--- src/rtl/square_pkg.sv ---
// square_pkg
//   Shared definitions for the shared squarer controller.
//   - state_t        : controller FSM states (IDLE / CALC / DONE)
//   - DEF_WIDTH      : default operand width
//   - DEF_N_REQ      : default number of requesters
//   - MAX_REQ        : largest requester count the arbiter helper supports
//   - rr_next_grant  : round-robin winner search, returns {found, index}
package square_pkg;

   typedef enum logic [1:0] {
      ST_IDLE = 2'd0,
      ST_CALC = 2'd1,
      ST_DONE = 2'd2
   } state_t;

   localparam int DEF_WIDTH = 8;
   localparam int DEF_N_REQ = 4;
   localparam int MAX_REQ   = 8;

   // Search starts one past the previous grant and wraps, so the most
   // recently served requester has the lowest priority next time.
   // Result bit 3 flags that a winner exists; bits 2:0 hold its index.
   function automatic logic [3:0] rr_next_grant(input logic [MAX_REQ-1:0] valid,
                                                input logic [2:0]         last,
                                                input int                 n_req);
      logic [3:0] result;
      int         idx;
      result = '0;
      for (int k = 1; k <= MAX_REQ; k++) begin
         idx = int'(last) + k;
         // last < n_req and k <= n_req, so one wrap is always enough
         if (idx >= n_req) idx = idx - n_req;
         if ((k <= n_req) && !result[3] && valid[idx[2:0]]) begin
            result = {1'b1, idx[2:0]};
         end
      end
      return result;
   endfunction

endpackage

--- src/rtl/square_seq.sv ---
// square_seq
//   Multi-cycle shift-add squarer: one operand bit per step.
//   Ports:
//     clk        in   clock, rising edge
//     rst        in   synchronous active-high reset (bit counter only)
//     i_start    in   load operand, clear accumulator and bit counter
//     i_opnd     in   operand to square (WIDTH bits)
//     i_step     in   process the current bit
//     o_acc_nxt  out  accumulator value after the current step (2*WIDTH bits)
//     o_last     out  current step handles the final operand bit
module square_seq
   import square_pkg::*;
#(
   parameter int WIDTH = DEF_WIDTH,
   localparam int CNT_W = $clog2(WIDTH)
) (
   input  logic                 clk,
   input  logic                 rst,
   input  logic                 i_start,
   input  logic [WIDTH-1:0]     i_opnd,
   input  logic                 i_step,
   output logic [2*WIDTH-1:0]   o_acc_nxt,
   output logic                 o_last
);

   logic [WIDTH-1:0]   r_opnd;
   logic [2*WIDTH-1:0] r_acc;
   logic [CNT_W-1:0]   r_cnt;
   logic [2*WIDTH-1:0] w_addend;

   // Partial product for the current bit: opnd weighted by 2^cnt.
   assign w_addend  = {{WIDTH{1'b0}}, r_opnd} << r_cnt;
   assign o_acc_nxt = r_opnd[r_cnt] ? (r_acc + w_addend) : r_acc;
   assign o_last    = (r_cnt == CNT_W'(WIDTH - 1));

   always_ff @(posedge clk) begin
      if (i_start) begin
         r_opnd <= i_opnd;
         r_acc  <= '0;
      end else if (i_step) begin
         r_acc  <= o_acc_nxt;
      end
   end

   always_ff @(posedge clk) begin
      if (rst) begin
         r_cnt <= '0;
      end else if (i_start) begin
         r_cnt <= '0;
      end else if (i_step) begin
         r_cnt <= r_cnt + 1'b1;
      end
   end

endmodule

--- src/rtl/square_share_ctrl.sv ---
// square_share_ctrl
//   Round-robin front end sharing one shift-add squarer among N_REQ requesters.
//   Ports:
//     clk        in   clock, rising edge
//     rst        in   synchronous active-high reset, overrides everything
//     req_valid  in   per-requester operand valid
//     req_data   in   operands, requester i at [i*WIDTH +: WIDTH]
//     req_ready  out  one-hot accept strobe, only in IDLE
//     res_valid  out  one-cycle result strobe
//     res_id     out  owner of res_data
//     res_data   out  square of the accepted operand (held between results)
//     busy       out  high in CALC and DONE
module square_share_ctrl
   import square_pkg::*;
#(
   parameter int N_REQ = DEF_N_REQ,
   parameter int WIDTH = DEF_WIDTH,
   localparam int IDW  = $clog2(N_REQ)
) (
   input  logic                   clk,
   input  logic                   rst,
   input  logic [N_REQ-1:0]       req_valid,
   input  logic [N_REQ*WIDTH-1:0] req_data,
   output logic [N_REQ-1:0]       req_ready,
   output logic                   res_valid,
   output logic [IDW-1:0]         res_id,
   output logic [2*WIDTH-1:0]     res_data,
   output logic                   busy
);

   state_t             r_state;
   state_t             w_next_state;
   logic [IDW-1:0]     r_last_grant;
   logic [IDW-1:0]     r_tag;
   logic               r_res_valid;
   logic [IDW-1:0]     r_res_id;
   logic [2*WIDTH-1:0] r_res_data;

   logic [MAX_REQ-1:0] w_valid_ext;
   logic [3:0]         w_pick;
   logic               w_any;
   logic [IDW-1:0]     w_win;
   logic               w_start;
   logic               w_step;
   logic               w_last;
   logic [2*WIDTH-1:0] w_acc_nxt;

   assign w_valid_ext = MAX_REQ'(req_valid);
   assign w_pick      = rr_next_grant(w_valid_ext, 3'(r_last_grant), N_REQ);
   assign w_any       = w_pick[3];
   assign w_win       = IDW'(w_pick[2:0]);

   square_seq #(
      .WIDTH     (WIDTH)
   ) u_seq (
      .clk       (clk),
      .rst       (rst),
      .i_start   (w_start),
      .i_opnd    (req_data[w_win*WIDTH +: WIDTH]),
      .i_step    (w_step),
      .o_acc_nxt (w_acc_nxt),
      .o_last    (w_last)
   );

   always_comb begin
      w_next_state = r_state;
      w_start      = 1'b0;
      w_step       = 1'b0;
      req_ready    = '0;
      case (r_state)
         ST_IDLE: begin
            if (w_any) begin
               w_start          = 1'b1;
               req_ready[w_win] = 1'b1;
               w_next_state     = ST_CALC;
            end
         end
         ST_CALC: begin
            w_step = 1'b1;
            if (w_last) w_next_state = ST_DONE;
         end
         ST_DONE: begin
            w_next_state = ST_IDLE;
         end
         default: begin
            w_next_state = ST_IDLE;
         end
      endcase
      // A reset cycle accepts nothing, so the strobe must not claim otherwise.
      if (rst) req_ready = '0;
   end

   always_ff @(posedge clk) begin
      if (rst) begin
         r_state      <= ST_IDLE;
         r_last_grant <= IDW'(N_REQ - 1);
         r_res_valid  <= 1'b0;
         r_res_id     <= '0;
         r_res_data   <= '0;
      end else begin
         r_state     <= w_next_state;
         r_res_valid <= (r_state == ST_CALC) && w_last;
         if (w_start) r_last_grant <= w_win;
         // Capture the final accumulator on the last step so the result
         // is visible during DONE rather than one cycle later.
         if ((r_state == ST_CALC) && w_last) begin
            r_res_data <= w_acc_nxt;
            r_res_id   <= r_tag;
         end
      end
   end

   always_ff @(posedge clk) begin
      if (w_start) r_tag <= w_win;
   end

   assign res_valid = r_res_valid;
   assign res_id    = r_res_id;
   assign res_data  = r_res_data;
   assign busy      = (r_state != ST_IDLE);

endmodule

--- config.mk ---
export PLATFORM = asap7
export DESIGN_NAME = square_share_ctrl
export DESIGN_NICKNAME = d
export VERILOG_FILES = /design/src/rtl/square_pkg.sv /design/src/rtl/square_seq.sv /design/src/rtl/square_share_ctrl.sv
export SDC_FILE = /design/constraint.sdc
export NUM_CORES = 1
export LEC_CHECK = 0
export ABC_AREA = 0
export BUFFER_PORTS_ARGS = -buffer_cell BUFx2_ASAP7_75t_R
export CORE_MARGIN = 1.2
export CORE_UTILIZATION = 49
export CORNER = TC
export CTS_CLUSTER_SIZE = 24
export DETAILED_ROUTE_END_ITERATION = 8
export GPL_TIMING_DRIVEN = 0
export HOLD_SLACK_MARGIN = 10.0
export PLACE_DENSITY = 0.77
export SYNTH_ARGS = -nofsm -noshare
export SYNTH_HDL_FRONTEND = slang
export SYNTH_HIERARCHICAL = 1
export SYNTH_MINIMUM_KEEP_SIZE = 0
export SYNTH_SLANG_ARGS = --single-unit
export TNS_END_PERCENT = 20
--- constraint.sdc ---
# times in ps, capacitances in fF
create_clock -name clk -period 580 [get_ports clk]
set_clock_uncertainty 15 [all_clocks]
set_input_delay 29 -clock clk [delete_from_list [all_inputs] [get_ports clk]]
set_output_delay 29 -clock clk [all_outputs]
set_load 5 [all_outputs]
# Word-level counts from Yosys, hierarchy flattened
# Cells that the tools add are included.
op_classes:
  n_lt_le_gt_ge: 11
  shifts: 2
  n_reduce_logical: 12
  mux: 30
  eq_ne: 4
  add_sub_neg: 10
ops:
  columns: ["cell", "count"]
  rows:
  - ["$shiftx 32x6->8", 1]
  - ["$mux 4", 7]
  - ["$lt 3x4->1 const B", 5]
  - ["$add 16x16->16", 1]
  - ["$mux 16", 1]
  - ["$shl 8x3->16", 1]
  - ["$bmux 1 s3", 5]
  - ["$mux 3", 4]
  - ["$sub 3x3->3 const B", 4]
  - ["$ge 3x3->1 const B", 3]
  - ["$mux 1", 9]
  - ["$add 2x2->3 const B", 2]
  - ["$logic_and 1x1->1", 5]
  - ["$add 2x3->4 const B", 1]
  - ["$ge 4x3->1 const B", 1]
  - ["$mux 2", 2]
  - ["$ne 2x2->1 const B", 2]
  - ["$pmux 2 s2", 1]
  - ["$add 2x1->3 const B", 1]
  - ["$add 3x1->3 const B", 1]
  - ["$eq 3x3->1 const B", 1]
  - ["$logic_not 1->1", 3]
  - ["$lt 2x3->1 const B", 1]
  - ["$demux 1 s2", 1]
  - ["6 further kinds", 6]
word_totals:
  out_inout_bits: 24
  wordCells: 78
  input_bits: 38
  ff_bits: 52

# Longest topological paths before layout
# Gate-level depths: netlist of the first run.
depth:
  ltp_word: 22
  mapped_depth: 15

# Cells and area by module
# Netlist of the first run, hierarchy kept.
by_module_without_submodules:
  columns: ["mod", "cells_each", "instances", "area_each_um2", "seq_area_each_um2"]
  rows:
  - ["square_seq", 403, 1, 47.720, 7.873]
  - ["square_share_ctrl", 173, 1, 20.427, 7.290]

# Least setup slack after synthesis of the first run
# Ideal clock, no wire load.
synth_path:
  path_kind: "register to register"
  start: "reg u_seq.r_cnt[2]"
  end: "reg r_res_data[12] (netlist: res_data[12])"
  arrival_ps: 464.6
  period_less_slack_ps: 499.7
  stages_incl_launch_ff: 16
  path_slack_ps: 80.3
  path_buffers: 3
  setup_ps: 20.1
  cell_sequence: "DFFHQNx1 BUFx2 BUFx2 BUFx2 AND2x2 FAx1 NOR2x1 OA31x2 AOI21x1 MAJx2 NAND3x1 AND4x1 OA211x2 AO21x2 XNOR2x1 OA211x2"
synth_via:
  elab_chain_len: 3
  elab_cells_between_ends: 7
synth_rtl:
  columns: ["item", "line_no", "source"]
  rows:
  - ["start: declaration", "square_seq.sv:28", "logic [CNT_W-1:0] r_cnt;"]
  - ["start signal: assignment", "square_seq.sv:51", "r_cnt <= r_cnt + 1'b1;"]
  - ["$shl 8x3->16 or $bmux 1 s3 (tied branches)", "square_seq.sv:32, square_seq.sv:33", null]
  - ["$add 16x16->16 or $mux 1 (tied branches)", "square_seq.sv:33", "assign o_acc_nxt = r_opnd[r_cnt] ? (r_acc + w_addend) : r_acc;"]
  - ["$mux 16 *", "square_seq.sv:33", null]
  - ["via w_acc_nxt[12]", "square_share_ctrl.sv:46", "logic [2*WIDTH-1:0] w_acc_nxt;"]
  - ["end signal: assignment", "square_share_ctrl.sv:107", "r_res_data <= w_acc_nxt;"]
  - ["end: declaration", "square_share_ctrl.sv:37", "logic [2*WIDTH-1:0] r_res_data;"]
# The timed path passes the listed nets; every way through them passes the cells marked *. The select of a mux whose other input is x is not followed.
# A chain may end at the register's enable or synchronous reset.

# Worst setup path in the final report of the first run
# Ends and elaborated chain as after synthesis.

==> summary.log, run 1 <==
[status] run status completed
[setup_path] CP Data Required Time 615 ps
[floorplan] die boundary height 14.2 um
[sta] worst hold margin 12.8 ps
[synth] Syn Inst Count 576
[setup_path] CP endpoint kind flop
[pwr] total power density per cell area 4740 nW/um2
[clocking] clock latency on the worst-skew pair 60 ps
[synth] cell area after synthesis 68.1 um2
[synth] Post-Syn Nets 615
[route] Routed M2 length 559 um
[setup_path] CP cell instances BUFx2 > BUFx2 > BUFx2 > AND2x2 > FAx1 > NAND2x1 > OA31x2 > AOI21x1 > MAJx2 > NAND3x1 > AND4x1 > OA211x2 > AO21x2 > XNOR2x1 > OA211x2
[global_route] number of global-route vias before repair 5088
[synth] async set or reset register ratio after synthesis 0%
[pwr] Peak supply drop 1.24 mV
[sta] post-route fraction of the period consumed by the critical path 93.5%
[clocking] total number of H-tree levels 2
[route] M4 wire length 152 um
[pwr] share of total power in combinational logic 50.2%
[setup_path] number of cells on the worst reg-to-reg path 15
[synth] number of warning messages in the yosys log 33
[place] number of buffers inserted by port buffering 61
[place] Detail Placement HPWL 1230 um
[setup_path] register-to-register path setup slack 38 ps
[clocking] CTS Buffer Depth 2
[pwr] Leak 71.2 nW
[route] number of routed nets with antenna violations 0
[route] DR vias/cell 7.39
[global_route] total global-route track usage 9.05%
[sta] Slew Limit Fails 0
[final_layout] number of filler instances in the final layout 737
[setup_path] sort of element at the start of the critical path flop
[synth] synth top area cells DFFHQNx1_ASAP7_75t_R 22%, AO21x1_ASAP7_75t_R 8.2%, OA211x2_ASAP7_75t_R 7.2%, AND2x2_ASAP7_75t_R 6.7%, XNOR2x2_ASAP7_75t_R 4.7%
[synth] area share of the largest cell type after synthesis 22.3%
[floorplan] placement row count 43
[setup_path] delay of the slowest cell on the worst path 53 ps
[setup_path] RR Startpoint u_seq/r_cnt[2]
[final_layout] nets 686
[floorplan] I/O pin cnt 62
[route] # DRC 0
[synth] total of flip-flops plus latches after synthesis 52
[sta] shortest clock period the worst path allows after layout 542 ps
[clocking] total clock sinks 52
[route] number of vias after detailed routing 5414
[flow_run] maxcap violations 0
[sta] Total Negative Setup Slacks 0 ps
[synth] average footprint of a synthesized cell 0.118 um2
[setup_path] cell type with the highest occurrence count on the critical path BUFx2_ASAP7_75t_R
[sta] pin slew with the least headroom to its limit 75.8 ps
[route] DRT Pass-1 Iters 6
[final_layout] fraction of final layout cells sized beyond drive strength 1 47.9%
[min_path] hold_sp req_data[13]
[route] amount of wire on M3 after detailed routing 756 um
[final_layout] antenna cell count 0
[sta] total setup violations reported at the end of the flow 0
[global_route] pin count of the biggest net entering global routing 16
[global_route] wire length of the first global-routing pass 2370 um
[setup_path] critical path fanouts, max 10
[clocking] TritonCTS clock tree done
[setup_path] type of the worst setup path flop to flop
[floorplan] initial core utilization 50.1%
[clocking] clock transition at the register clock pins on the worst setup and hold paths after CTS 26 ps
[clocking] number of setup buffers added after CTS 0
[route] drt initial violations 117
[synth] distinct cell type count of the synthesized netlist 47
[pwr] overall power after layout 0.360 mW
[synth] Top FF cell, synth DFFHQNx1_ASAP7_75t_R
[pwr] Sw Pwr 0.133 mW
[floorplan] Core Region 136 um2
[min_path] min-delay worst type input port to flop
[clocking] clock root cell BUFx4_ASAP7_75t_R
[floorplan] die footprint 201 um2
[pwr] register share of total power 35.7%
[sta] unrepaired setup endpoints after global routing no
[sta] final hold violation count 0
[sta] maximum operating frequency 1.84 GHz
[clocking] cts bufs inserted 5
[place] number of placed instances, taps included 723
[final_layout] area added between synthesis and finish 11.5%
[route] DR WL/cell 2.03 um
[setup_path] standard cell with the maximum stage delay on the critical path DFFHQNx1_ASAP7_75t_R
[sta] headroom to the max-slew limit 76.3%
[pwr] part of the total power dissipated in the clock network 14.1%
[route] total length of routed wires 1490 um
[setup_path] data arrival time of the critical path 577 ps
[synth] sequential cell area fraction in the yosys report 22.3%
[pwr] cell internal power dissipation 0.228 mW
[floorplan] die boundary width 14.2 um
[min_path] Hold Path Depth 4
[final_layout] post-route non-filler standard cell count 733
[setup_path] r2r endpoint res_data[12]
[pwr] sw frac 36.8%
[min_path] Worst Hold Path EP u_seq/r_opnd[5]
[global_route] Overflow after GRT 0
[synth] largest area contributor in the netlist DFFHQNx1_ASAP7_75t_R
[place] Placer Congestion 0.610
## final cells by class
| class | count | area (um2) | area share, % |
|---|---|---|---|
| multi-input cells | 414 | 46.2 | 60.8 |
| flip-flops and latches | 52 | 15.2 | 20.0 |
| repair buffers | 64 | 4.67 | 6.14 |
| plain buffers | 45 | 3.86 | 5.09 |
| inverters | 65 | 2.92 | 3.84 |
| well taps | 86 | 2.51 | 3.30 |
| clock buffers | 5 | 0.510 | 0.672 |
| clock inverters | 2 | 0.146 | 0.192 |
## critical path, delay by kind of cell, from the launching register on
kind	cells	cell delay [ps]
AO/OA/AOI/OAI	5	126
AND/OR/NAND/NOR	4	124
buffers and inverters	3	115
adder cells (fa/ha/maj)	2	70
flip-flops	1	53
XOR/XNOR	1	22
## Yosys cell counts, drive strengths merged, types with 13 or more instances
| cell | count |
|---|---|
| AND2 | 53 |
| AND3 | 17 |
| AND4 | 13 |
| AO21 | 66 |
| BUF | 45 |
| DFFHQN | 52 |
| INV | 65 |
| NAND2 | 34 |
| NOR2 | 19 |
| OA21 | 22 |
| OA211 | 42 |
| OR3 | 15 |
| XNOR2 | 21 |
## how the worst max path moves through the flow
stage | startpoint | end | cells past startpoint
after floorplan | u_seq/r_cnt[2] | res_data[12] | 15
after global placement | u_seq/r_cnt[2] | res_data[12] | 15
after detailed placement | u_seq/r_cnt[2] | res_data[12] | 15
after CTS | u_seq/r_cnt[2] | res_data[12] | 15
after global routing | u_seq/r_cnt[2] | res_data[12] | 15
final | u_seq/r_cnt[2] | res_data[12] | 15
## power by group through the flow
stage / sequential [mW] / clock (mW) / combinational [mW]
detailed placement: 0.133 / 0 / 0.179
global route: 0.129 / 0.0547 / 0.189
CTS: 0.129 / 0.0525 / 0.180
floorplan: 0.132 / 0 / 0.157
finish: 0.129 / 0.0508 / 0.181
global placement: 0.133 / 0 / 0.177
## routing by layer
layer,part of all wire (%),track usage (%)
M5,1.5,1.38
M2,37,19.4
M7,0,0
M6,0,0
M3,51,19.7
M4,10,3.04
## logic make-up (layout without fill, tap and decap cells)
kind of cell    Yosys count  in the layout  share of synthesized area (%)
fa+ha+maj                10             10                           2.03
simple gates            178            178                           24.6
xor+xnor                 25             25                           5.91
buf+inv                 110            181                           9.95
compound gates          201            201                           35.3
flops                    52             52                           22.3
## registers in the layout, summed over array words and instances, names as in the netlist
name          count
res_valid         1
u_seq/r_acc      16
res_id            2
u_seq/r_cnt       3
res_data         16
r_state           2
u_seq/r_opnd      8
r_last_grant      2
r_tag             2
## timing repair
action	4_1_cts	5_1_grt
hold buffers	3	0
endpoints found under the hold margin	5	0
resized for setup	0	0
## layout by cell type (no fill, tap or decap), types with 8 or more instances in the layout
cell type	n
NOR2x1_ASAP7_75t_R	19
BUFx2_ASAP7_75t_R	97
OR2x2_ASAP7_75t_R	8
OAI21x1_ASAP7_75t_R	8
AND3x1_ASAP7_75t_R	17
OA211x2_ASAP7_75t_R	42
OA21x2_ASAP7_75t_R	22
DFFHQNx1_ASAP7_75t_R	52
OR3x1_ASAP7_75t_R	15
AND4x1_ASAP7_75t_R	11
OA22x2_ASAP7_75t_R	11
MAJx2_ASAP7_75t_R	9
AO221x1_ASAP7_75t_R	8
INVx1_ASAP7_75t_R	61
AO211x2_ASAP7_75t_R	8
NAND2x1_ASAP7_75t_R	34
AND2x2_ASAP7_75t_R	52
AOI21x1_ASAP7_75t_R	11
AO21x1_ASAP7_75t_R	64
XNOR2x2_ASAP7_75t_R	20
## metrics by stage
| stage | setup slack, ps | cell area [um2] | utilization [%] |
|---|---|---|---|
| after global placement | 43.6 | 75.1 | 55.2 |
| after global routing | 24.4 | 76.0 | 55.8 |
| after detailed placement | 38.6 | 75.1 | 55.2 |
| final | 38.0 | 76.0 | 55.8 |
| after floorplan | 80.3 | 68.1 | - |
| after CTS | 41.6 | 76.0 | 55.8 |
Note: power is estimated with default switching activity, not from simulation.
==> inputs of run 2 (changes only) <==
PLACE_DENSITY = 0.78   (was 0.77)
SYNTH_HIERARCHICAL = unset   (was 1)
SYNTH_MINIMUM_KEEP_SIZE = unset   (was 0)
==> run 2 against run 1 <==
  * Non-clock buffer count decreased by 1
  * Cell count decreased by 6.1%
  * Core utilization increased by 3.1 points
  * Total power increased by 0.34%
  * Via count decreased by 7.1%
  * Count of clock-buffer cells in the layout increased by 2
  * Clock power increased by 42%
  * Critical path type unchanged
  * Critical endpoint is now res_data[14]
  * Largest power group unchanged
==> summary.log, run 2 <==
[sta] Total Negative Setup Slacks 0 ps [unchanged]
[synth] async set or reset register ratio after synthesis 0% [unchanged]
[final_layout] fraction of final layout cells sized beyond drive strength 1 48.4% [+0.44 points]
[clocking] clock transition at the register clock pins on the worst setup and hold paths after CTS 31 ps [+5 ps]
[sta] pin slew with the least headroom to its limit 98.7 ps [+22.9 ps]
[pwr] Leak 67.0 nW [-5.9%]
[sta] Slew Limit Fails 0 [unchanged]
[synth] sequential cell area fraction in the yosys report 24.6% [+2.3 points]
[sta] total setup violations reported at the end of the flow 0 [unchanged]
[setup_path] standard cell with the maximum stage delay on the critical path DFFHQNx1_ASAP7_75t_R
[floorplan] die boundary height 13.6 um [-4.1%]
[setup_path] total buffers and inverters traversed by the critical path 4 [+1]
[final_layout] commonest cells after routing, fill and taps aside 101 x BUFx2_ASAP7_75t_R, 54 x INVx1_ASAP7_75t_R, 52 x DFFHQNx1_ASAP7_75t_R, 47 x AND2x2_ASAP7_75t_R, 46 x AO21x1_ASAP7_75t_R
[final_layout] antenna cell count 0 [unchanged]
[sta] headroom to the max-slew limit 69.2% [-7.2 points]
[place] worst setup slack after placement 43.3 ps [+4.71 ps]
[sta] worst hold margin 11.6 ps [-1.21 ps]
[synth] Top FF cell, synth DFFHQNx1_ASAP7_75t_R
[sta] maximum operating frequency 1.85 GHz [+0.48%]
[setup_path] CP Data Required Time 614 ps [about the same]
[route] drt initial violations 107 [-8.5%]
[synth] area share of the largest cell type after synthesis 24.6% [+2.3 points]
[place] number of buffers inserted by port buffering 61 [unchanged]
[synth] number of warning messages in the yosys log 1 [-97%]
[setup_path] CP endpoint kind flop
[sta] post-route fraction of the period consumed by the critical path 93.0% [-0.45 points]
[synth] dominant cell by count in the synthesized netlist INVx1_ASAP7_75t_R
[setup_path] RR Startpoint u_seq.r_cnt[0]
[synth] cell area after synthesis 61.7 um2 [-9.5%]
[route] number of routed nets with antenna violations 0 [unchanged]
[floorplan] initial core utilization 51.3% [+1.2 points]
[synth] ranking of synthesized cells by instance count 54 x INVx1_ASAP7_75t_R, 52 x DFFHQNx1_ASAP7_75t_R, 47 x AND2x2_ASAP7_75t_R
[setup_path] cell type with the highest occurrence count on the critical path OA211x2_ASAP7_75t_R
[synth] average footprint of a synthesized cell 0.118 um2 [-0.14%]
[clocking] clock root cell BUFx4_ASAP7_75t_R
[final_layout] commonest non-fill, non-tap cell in the layout BUFx2_ASAP7_75t_R
[final_layout] area added between synthesis and finish 14.8%
[clocking] total clock sinks 52 [unchanged]
[synth] Syn Inst Count 522 [-9.4%]
[synth] total of flip-flops plus latches after synthesis 52 [unchanged]
[floorplan] die boundary width 13.6 um [-4.1%]
[synth] synth top area cells DFFHQNx1_ASAP7_75t_R 25%, OA211x2_ASAP7_75t_R 7.2%, AND2x2_ASAP7_75t_R 6.7%, AO21x1_ASAP7_75t_R 6.5%, NAND2x1_ASAP7_75t_R 5.4%
[pwr] total power density per cell area 5110 nW/um2 [+7.6%]
[setup_path] sort of element at the start of the critical path flop
[sta] shortest clock period the worst path allows after layout 539 ps [-2.60 ps]
[min_path] min-delay worst type input port to flop
[sta] post-route worst setup slack 40.6 ps [+2.60 ps]
[final_layout] nets 646 [-5.8%]
[clocking] TritonCTS clock tree done
[clocking] clock latency on the worst-skew pair 62 ps [+2 ps]
[pwr] Peak supply drop 2.63 mV [+110%]
[min_path] Hold Path Depth 4 [unchanged]
[status] run status completed
[setup_path] type of the worst setup path flop to flop
[route] total length of routed wires 1410 um [-5.5%]
[route] DR vias/cell 7.31 [-0.98%]
[setup_path] CP cell instances BUFx3 > BUFx3 > OA211x2 > NAND2x1 > INVx1 > FAx1 > INVx1 > OA211x2 > OA33x2 > OA211x2 > OR2x2 > AO211x2 > AO22x2 > OR5x1 > NAND3x1
[global_route] Overflow after GRT 0 [unchanged]
[route] # DRC 0 [unchanged]
[global_route] wire length of the first global-routing pass 2260 um [-4.6%]
[route] DRT Pass-1 Iters 4 [-2]
[global_route] pin count of the biggest net entering global routing 17 [+1]
[sta] final hold violation count 0 [unchanged]
[min_path] hold_sp rst
[floorplan] die footprint 185 um2 [-7.9%]
[setup_path] delay of the slowest cell on the worst path 57 ps [+4 ps]
[clocking] total number of H-tree levels 2 [unchanged]
[final_layout] footprint of the multi-input gates 41.8 um2 [-9.6%]
[final_layout] Reg area 15.2 um2 [unchanged]
[floorplan] I/O pin cnt 62 [unchanged]
[clocking] CTS Buffer Depth 2 [unchanged]
[setup_path] beginning of the critical path u_seq.r_cnt[0]
[setup_path] depth of the critical timing path with buffers and inverters included 15 [unchanged]
[route] DR WL/cell 2.05 um [+0.68%]
[synth] Post-Syn Nets 561 [-8.8%]
[place] Placer Congestion 0.590 [-3.3%]
[route] number of vias after detailed routing 5032 [-7.1%]
[final_layout] number of filler instances in the final layout 613 [-17%]
[final_layout] share of the core filled with cells 58.9% [+3.1 points]
[synth] distinct cell type count of the synthesized netlist 42 [-11%]
[place] Detail Placement HPWL 1120 um [-8.4%]
[setup_path] number of cells on the worst reg-to-reg path 15 [unchanged]
[clocking] cts bufs inserted 5 [unchanged]
[sta] unrepaired setup endpoints after global routing no
[flow_run] maxcap violations 0 [unchanged]
[global_route] total global-route track usage 9.44% [+0.39 points]
[floorplan] placement row count 40 [-7.0%]
[setup_path] kind of cell with the highest combined delay on the critical path compound AO/OA/AOI/OAI gates
[global_route] number of global-route vias before repair 4831 [-5.1%]
[setup_path] data arrival time of the critical path 573 ps [-4 ps]
[floorplan] Core Region 120 um2 [-12%]
[setup_path] critical path fanouts, max 10 [unchanged]
[synth] largest area contributor in the netlist DFFHQNx1_ASAP7_75t_R
==> run 2: cell count changes after synthesis, sizes merged, moves of 8 or more <==
cell	before	now
INV	65	54
OR3	15	23
OA21	22	31
AO222	1	10
AO21	66	47
OA22	11	0
AO221	10	2
BUF	45	30
AND3	17	26
==> run 2: worst register-to-register path, stage delays in order, from the launching register on <==
cell and delay, ps:
DFFHQNx1_ASAP7_75t_R 57, BUFx3_ASAP7_75t_R 31, BUFx3_ASAP7_75t_R 32, OA211x2_ASAP7_75t_R 43
NAND2x1_ASAP7_75t_R 18, INVx1_ASAP7_75t_R 16, FAx1_ASAP7_75t_R 25, INVx1_ASAP7_75t_R 23
OA211x2_ASAP7_75t_R 43, OA33x2_ASAP7_75t_R 40, OA211x2_ASAP7_75t_R 36, OR2x2_ASAP7_75t_R 29
AO211x2_ASAP7_75t_R 28, AO22x2_ASAP7_75t_R 27, OR5x1_ASAP7_75t_R 50, NAND3x1_ASAP7_75t_R 17
==> run 2: stage by stage <==
stage / cells / total power, mW / instance area (um2)
6_report: 688 / 0.362 / 70.8
5_1_grt: 688 / 0.372 / 70.8
4_1_cts: 688 / 0.361 / 70.8
3_5_place_dp: 663 / 0.288 / 68.5
3_3_place_gp: 663 / 0.286 / 68.5
2_1_floorplan: 522 / 0.266 / 61.7
==> run 2: final timing paths <==
path | to | slack [ps]
hold reg to reg | res_data[1] | 44
setup reg to reg | res_data[14] | 41
hold / removal | res_data[1] | 12
setup / recovery | res_data[14] | 41
==> run 2: what timing repair did <==
item / in CTS / in global routing
endpoints found under the hold margin: 12 / 0
setup buffers: 0 / 0
hold buffers: 17 / 0
gates resized for setup: 0 / 0
==> run 2: cell type report <==
cell class / count / share of cell area, %
plain buffers: 30 / 3.34
clock buffers: 7 / 1.44
clock inverters: 1 / 0.144
inverters: 54 / 3.34
multi-input cells: 386 / 59.0
flip-flops and latches: 52 / 21.4
well taps: 80 / 3.29
repair buffers: 78 / 8.03
==> run 2: logic make-up (layout without fill, tap and decap cells) <==
logic type,Yosys count,in the layout,synth area share (%)
AND/OR/NAND/NOR,193,193,29.3
adder cells (fa/ha/maj),5,5,1.18
flip-flops,52,52,24.6
AO/OA/AOI/OAI,170,170,32.6
XOR/XNOR,18,18,4.68
buffers and inverters,84,170,7.66
==> run 2: report_power, final <==
part	switching (mW)	total [mW]	internal, mW
combinational	0.0792	0.159	0.0796
clock	0.0366	0.0722	0.0356
sequential	0.0104	0.131	0.120
total	0.126	0.362	0.235
==> run 2: layer usage <==
metal	vias to the layer above	wire, um	GRT usage (%)	part of all wire (%)
M1	2017	-	-	-
M2	2716	529	20.1	38
M3	263	709	20.1	50
M4	36	134	3.15	9.5
M5	0	36	2.43	2.6
M6	0	0	0	0
M7	-	0	0	0
